## config.mk

```make
export PLATFORM = asap7
export DESIGN_NAME = eva_intr_collector
export DESIGN_NICKNAME = d
export VERILOG_FILES = /design/src/rtl/eva_intr_collector.sv
export SDC_FILE = /design/constraint.sdc
export NUM_CORES = 1
export LEC_CHECK = 0
export BUFFER_PORTS_ARGS = -buffer_cell BUFx4_ASAP7_75t_R
export CORE_MARGIN = 3
export CORE_UTILIZATION = 50
export CORNER = BC
export DETAILED_ROUTE_END_ITERATION = 10
export PLACE_DENSITY = 0.72
export SLEW_MARGIN = 10
export SYNTH_ARGS = -nofsm -noshare
export SYNTH_HDL_FRONTEND = slang
export SYNTH_SLANG_ARGS = --single-unit
```

## constraint.sdc

```tcl
# times in ps, capacitances in fF
create_clock -name clk -period 290 [get_ports clk]
set_input_delay 14.5 -clock clk [delete_from_list [all_inputs] [get_ports clk]]
set_output_delay 14.5 -clock clk [all_outputs]
set_load 1 [all_outputs]
```

## src/rtl/eva_intr_collector.sv

```systemverilog
// EVA interrupt collector: edge/level capture, mask,
// timestamped event FIFO with valid/ready drain.
module eva_intr_collector #(
    parameter int                  NUM_INTR   = 32,
    parameter int                  FIFO_DEPTH = 8,
    parameter int                  TS_W       = 64,
    parameter logic [NUM_INTR-1:0] EDGE_MODE  = {NUM_INTR{1'b1}}
) (
    input  logic                          clk,
    input  logic                          rst_n,
    input  logic [NUM_INTR-1:0]           interrupt,
    input  logic [NUM_INTR-1:0]           intr_mask,
    input  logic                          clr_vld,
    input  logic [NUM_INTR-1:0]           clr_vec,
    output logic                          evt_valid,
    input  logic                          evt_ready,
    output logic [NUM_INTR-1:0]           evt_vec,
    output logic [TS_W-1:0]               evt_tick,
    output logic [$clog2(FIFO_DEPTH):0]   evt_level,
    output logic [15:0]                   ovf_cnt,
    output logic [NUM_INTR-1:0]           in_service
);

    localparam int PW = $clog2(FIFO_DEPTH);
    localparam int LW = PW + 1;

    logic [NUM_INTR-1:0] intr_ff;
    logic [NUM_INTR-1:0] trig;
    logic [NUM_INTR-1:0] clr_m;
    logic [TS_W-1:0]     tick;
    logic [PW-1:0]       wr_ptr;
    logic [PW-1:0]       rd_ptr;
    logic                any_trig;
    logic                empty;
    logic                full;
    logic                pop;
    logic                push;
    logic                drop;

    logic [NUM_INTR-1:0] vec_mem  [FIFO_DEPTH];
    logic [TS_W-1:0]     tick_mem [FIFO_DEPTH];

    // Edge channels fire on 0->1; level channels fire while high and not yet serviced.
    assign trig = ~intr_mask &
                  ((EDGE_MODE & interrupt & ~intr_ff) |
                   (~EDGE_MODE & interrupt & ~in_service));

    assign any_trig = |trig;
    assign empty    = (evt_level == '0);
    assign full     = (evt_level == LW'(FIFO_DEPTH));
    assign pop      = evt_valid & evt_ready;
    assign push     = any_trig & (~full | pop);
    assign drop     = any_trig & full & ~pop;
    assign clr_m    = {NUM_INTR{clr_vld}} & clr_vec;

    assign evt_valid = ~empty;
    assign evt_vec   = empty ? '0 : vec_mem[rd_ptr];
    assign evt_tick  = empty ? '0 : tick_mem[rd_ptr];

    // Free-running timestamp and previous-line sample for edge detection.
    always_ff @(posedge clk or negedge rst_n) begin
        if (!rst_n) begin
            tick    <= '0;
            intr_ff <= '0;
        end else begin
            tick    <= tick + 1'b1;
            intr_ff <= interrupt;
        end
    end

    // Level channels stay in service from acceptance until cleared; clear wins.
    always_ff @(posedge clk or negedge rst_n) begin
        if (!rst_n) begin
            in_service <= '0;
        end else begin
            in_service <= (in_service & ~clr_m) |
                          ({NUM_INTR{push}} & trig & ~EDGE_MODE);
        end
    end

    // Event storage; contents are only visible through the head while non-empty.
    always_ff @(posedge clk) begin
        if (push) begin
            vec_mem[wr_ptr]  <= trig;
            tick_mem[wr_ptr] <= tick;
        end
    end

    // FIFO pointers and occupancy; push and pop together leave the level unchanged.
    always_ff @(posedge clk or negedge rst_n) begin
        if (!rst_n) begin
            wr_ptr    <= '0;
            rd_ptr    <= '0;
            evt_level <= '0;
        end else begin
            if (push)
                wr_ptr <= wr_ptr + 1'b1;
            if (pop)
                rd_ptr <= rd_ptr + 1'b1;
            if (push && !pop)
                evt_level <= evt_level + 1'b1;
            else if (pop && !push)
                evt_level <= evt_level - 1'b1;
        end
    end

    // Saturating count of events lost to a full FIFO.
    always_ff @(posedge clk or negedge rst_n) begin
        if (!rst_n) begin
            ovf_cnt <= '0;
        end else if (drop && ovf_cnt != 16'hFFFF) begin
            ovf_cnt <= ovf_cnt + 16'd1;
        end
    end

endmodule

```

Word-level counts from Yosys, hierarchy flattened
Memory sizes are Yosys's and may differ from the RTL's.
Index checks and enable logic that the tools add are counted.

word-level totals
  register bits = 154
  input bits = 100
  output and inout bits = 149
  memories = 2
  RAM bits = 768

operators by class
  bitwise gates (word level) = 15
  muxes and demuxes = 6
  reductions and logical operators = 8
  equality and inequality tests = 2
  add/sub/neg operators = 6

memories
  name      words  bits a word  read ports  clocked after memory_dff  write ports  line  text
  tick_mem  8      64           1           0                         1            41    logic [TS_W-1:0] tick_mem [FIFO_DEPTH];
  vec_mem   8      32           1           0                         1            40    logic [NUM_INTR-1:0] vec_mem [FIFO_DEPTH];

operators by type and width
  kind                     count
  $and A32 B32 Y32         4
  $not A32 Y32             3
  $add A64 B1 Y64 const B  1
  $mux W64                 1
  $mux W32                 1
  $reduce_or A32 Y1        1
  $add A16 B1 Y16 const B  1
  $ne A16 B16 Y1 const B   1
  $mux W4                  2
  $add A3 B1 Y3 const B    2
  $add A4 B1 Y4 const B    1
  $and A1 B1 Y1            4
  $eq A4 B4 Y1 const B     1
  $logic_not A4 Y1         1
  $sub A4 B1 Y4 const B    1
  $logic_and A1 B1 Y1      3
  $not A1 Y1               3
  $logic_not A1 Y1         2
  $mux W1                  2
  $reduce_bool A2 Y1       1
  $or A1 B1 Y1             1

Depth between registers and ports, before layout
  word-level depth = 9
  gate-level depth with buffers = 13
  gate-level depth less buffers = 10

Least setup slack after synthesis
No wires, ideal clock.

  path kind = reg2reg
  from = register tick[4]
  to = register tick[60]
  stages on the path, launching flop included = 12
  path buffers = 4
  arrival = 317.0 ps
  setup slack = -41.7 ps
  period minus slack after synthesis = 331.7 ps
  path through = DFFASRHQNx1 -> BUFx6f -> OR5x1 -> BUFx3 -> OR5x1 -> BUFx3 -> OR4x1 -> BUFx3 -> OR4x1 -> OR3x1 -> OR5x1 -> XOR2x2

between the ends
  cells in the longest elaborated chain, start to end = 1

RTL lines
  element                   line  text
  start: declaration        30    logic [TS_W-1:0] tick;
  start signal: assignment  66    tick <= tick + 1'b1;
  $add A64 B1 Y64           66

No other way between the ends.
A chain may end at the register's enable or synchronous reset.

Worst setup path after layout
  from = register rd_ptr[2]
  to = output port evt_tick[6]

between the ends
  cells in the longest elaborated chain, start to end = 2

RTL lines
  element                   line  text
  start: declaration        32    logic [PW-1:0] rd_ptr;
  start signal: assignment  99    rd_ptr <= rd_ptr + 1'b1;
  $mem_v2 Z8 W64            -
  $mux W64                  58    assign evt_tick = empty ? '0 : tick_mem[rd_ptr];
  end: declaration          18    output logic [TS_W-1:0] evt_tick,

No other way between the ends.

==> results.md <==
* Status: finished, violations left
* Failing checks: negative setup slack
* Area of the multi-input gates at 303 um^2
* Seq/Total Area, Yosys at 0.439
* Register area at 282 um^2
* Clock skew at 11.4 ps
* Die X at 41.8 um
* Final Instance Area at 764 um^2
* Most frequent cells in the layout: DFFHQNx1, AOI21x1, AND3x1
* Highest clock rate at 2.88 GHz
* Drt pass-1 iters at 5
* Fin. max-slew vios at 0
* Grt ovf at 0
* Yosys cell types at 32
* Lkg Pwr at 480 nW
* RSZ-0062 raised after global routing: true
* Worst endpoint required time at 276 ps
* DR DRC count at 0
* CTS sink count at 922
* Routability Congestion at 0.560
* Vias in the first global route at 43,700
* WS Path Type: reg -> out
* H-tree depth at 2
* Worst EP arrival at 333 ps
* Synth Flop Type: DFFHQNx1
* Startpoint Class: flip-flop
* Fillers at 6,081
* MaxCap Viol Count at 0
* Max Root-Sink Buffers at 3
* Crit path capture type: primary output
* Worst Reg2Reg Path Length in Cells at 7
* Via-to-Cell Ratio at 8.13
* Pin count of the biggest net entering global routing at 97
* Slew Limit Headroom at 0.303
* Tmin final at 348 ps
* Tcrit/Tclk final at 1.20
* First-pass GRT wire length at 25,200 um
* Die height at 41.8 um
* Cell area power density at 38,900 nW/um^2
* Post-synthesis cell area at 642 um^2
* Clock slew at reported path FFs at 18 ps
* I/O pin count at 249
* Synth Instances at 4,872
* Port Buf Inserts at 248
* Peak supply drop at 13.8 mV
* Vias at 49,500
* Hold Vio Cnt, Final at 0
* Die Area at 1750 um^2
* Fraction of layout cells with a size suffix above 1 at 0.343
* Fin nets at 5,821
* Worst-skew pair later-pin latency at 83 ps
* Core ar. at 1270 um^2
* Reg-to-reg endpoint: vec_mem[4][25]
* Synth Register Bits at 922
* Clock buffer count from CTS at 47
* Iter 0 DRT Violations at 1,092
* Hpwl dp at 9900 um
* Root Buffer Master: BUFx8
* Number of setup violations in the final report at 543
* Row cnt at 131
* Tot Pwr at 29.7 mW
* Worst hold path type: in -> async
* Ys Warns at 1
* Antenna Nets Post-Route at 0
* WHS at 3.78 ps
* RR Startpoint: intr_ff[16]
* Asr flop ratio synth at 0.167
* Post-Place Worst Slack at 1.34 ps
* CP max FO at 96
* Diode count at 0
* WL per Instance at 2.84 um
* Final WL at 17,300 um
* Commonest non-fill, non-tap cell in the layout: DFFHQNx1
* Worst R2R Setup Slack at -34 ps
* Worst setup margin at -57.7 ps
* TritonCTS clock tree: built
* Slew @ Worst Pin at 223 ps
* Dpl cell area at 681 um^2
* Initial core utilization at 0.507
* Tot GR Track Use at 0.112
* Mean post-synth cell area at 0.132 um^2
* P&R area growth vs syn at 18.9%
registers in the layout, summed over array words and instances (netlist names):
| name | cells |
|---|---|
| tick_mem | 512 |
| vec_mem | 256 |
| tick | 64 |
| in_service | 32 |
| intr_ff | 32 |
| ovf_cnt | 16 |
| evt_level | 4 |
| rd_ptr | 3 |
| wr_ptr | 3 |
synth_stat cells (all sizes together), types with 2 or more instances:
library cell / n / share of area
AO21: 13 / 0.0018
OR2: 8 / 0.0011
OR3: 345 / 0.047
AND4: 10 / 0.0016
AOI21: 709 / 0.13
OA21: 205 / 0.033
DFFHQN: 768 / 0.35
OR4: 28 / 0.0044
OR5: 11 / 0.0020
BUF: 510 / 0.058
OAI21: 117 / 0.021
DFFASRHQN: 154 / 0.091
OA22: 2 / 0.00045
OA211: 385 / 0.070
AND2: 24 / 0.0033
INV: 512 / 0.035
NOR2: 21 / 0.0029
XOR2: 26 / 0.0065
AO33: 4 / 0.00091
NAND3: 10 / 0.0025
XNOR2: 23 / 0.0057
AND3: 585 / 0.080
OA33: 3 / 0.00068
NAND2: 393 / 0.054
worst max-delay path by stage:
stage | startpoint | endpoint | cells after the start
2_1_floorplan | tick[4] | tick[60] | 11
3_3_place_gp | intr_ff[12] | vec_mem[1][26] | 8
3_5_place_dp | intr_ff[18] | tick_mem[1][51] | 8
4_1_cts | rd_ptr[0] | evt_tick[45] | 7
5_1_grt | rd_ptr[2] | evt_tick[6] | 4
6_report | rd_ptr[2] | evt_tick[6] | 4
cell families after synthesis:
kind of cell	after synthesis	share of synthesized area
compound gates	1440	0.257
xor+xnor	49	0.0122
fa+ha+maj	1	0.000318
buf+inv	1022	0.0929
flops	922	0.439
other cells	1	0.0000681
simple gates	1437	0.198
layout make-up:
cell class | instances | area share
well taps | 328 | 0.0125
inverters | 512 | 0.0296
clock inverters | 17 | 0.00231
clock buffers | 69 | 0.0258
tie cells | 154 | 0.00881
multi-input cells | 2927 | 0.396
repair buffers | 1154 | 0.155
flip-flops and latches | 922 | 0.369
repair inverters | 2 | 0.000191
routing by layer:
| layer | global-route usage | up-vias | wire length, um |
|---|---|---|---|
| M1 | - | 18100 | - |
| M2 | 0.252 | 27600 | 5830 |
| M3 | 0.242 | 3469 | 8870 |
| M4 | 0.0299 | 329 | 2150 |
| M5 | 0.0171 | 8 | 430 |
| M6 | 0 | 0 | 1 |
| M7 | 0 | - | 0 |
critical path: stages, from the launching register on:
cell	delay, ps
DFFASRHQNx1	58
BUFx8	38
OR3x1	52
AND3x1	15
BUFx4	19
per-stage QoR:
stage,setup TNS (ps),util,cells
final,-6630,0.603,6085
after CTS,-2130,0.595,6042
after floorplan,-138,-,5025
after global routing,-6816,0.603,6085
after detailed placement,0,0.538,5370
after global placement,0,0.538,5370
power by group:
group,internal [mW],switching [mW]
registers,8.72,1.73
clock network,1.97,1.78
logic,8.31,7.23
total,19.0,10.7
what timing repair did:
action	CTS	global route
setup buffers	18	18
pin swaps	27	93
hold buffers	538	0
gates resized for setup	160	123
gates cloned	30	25
endpoints found under the hold margin	414	0
endpoints found under the setup margin	190	653
No activity file was read; power rests on OpenSTA's default activity.
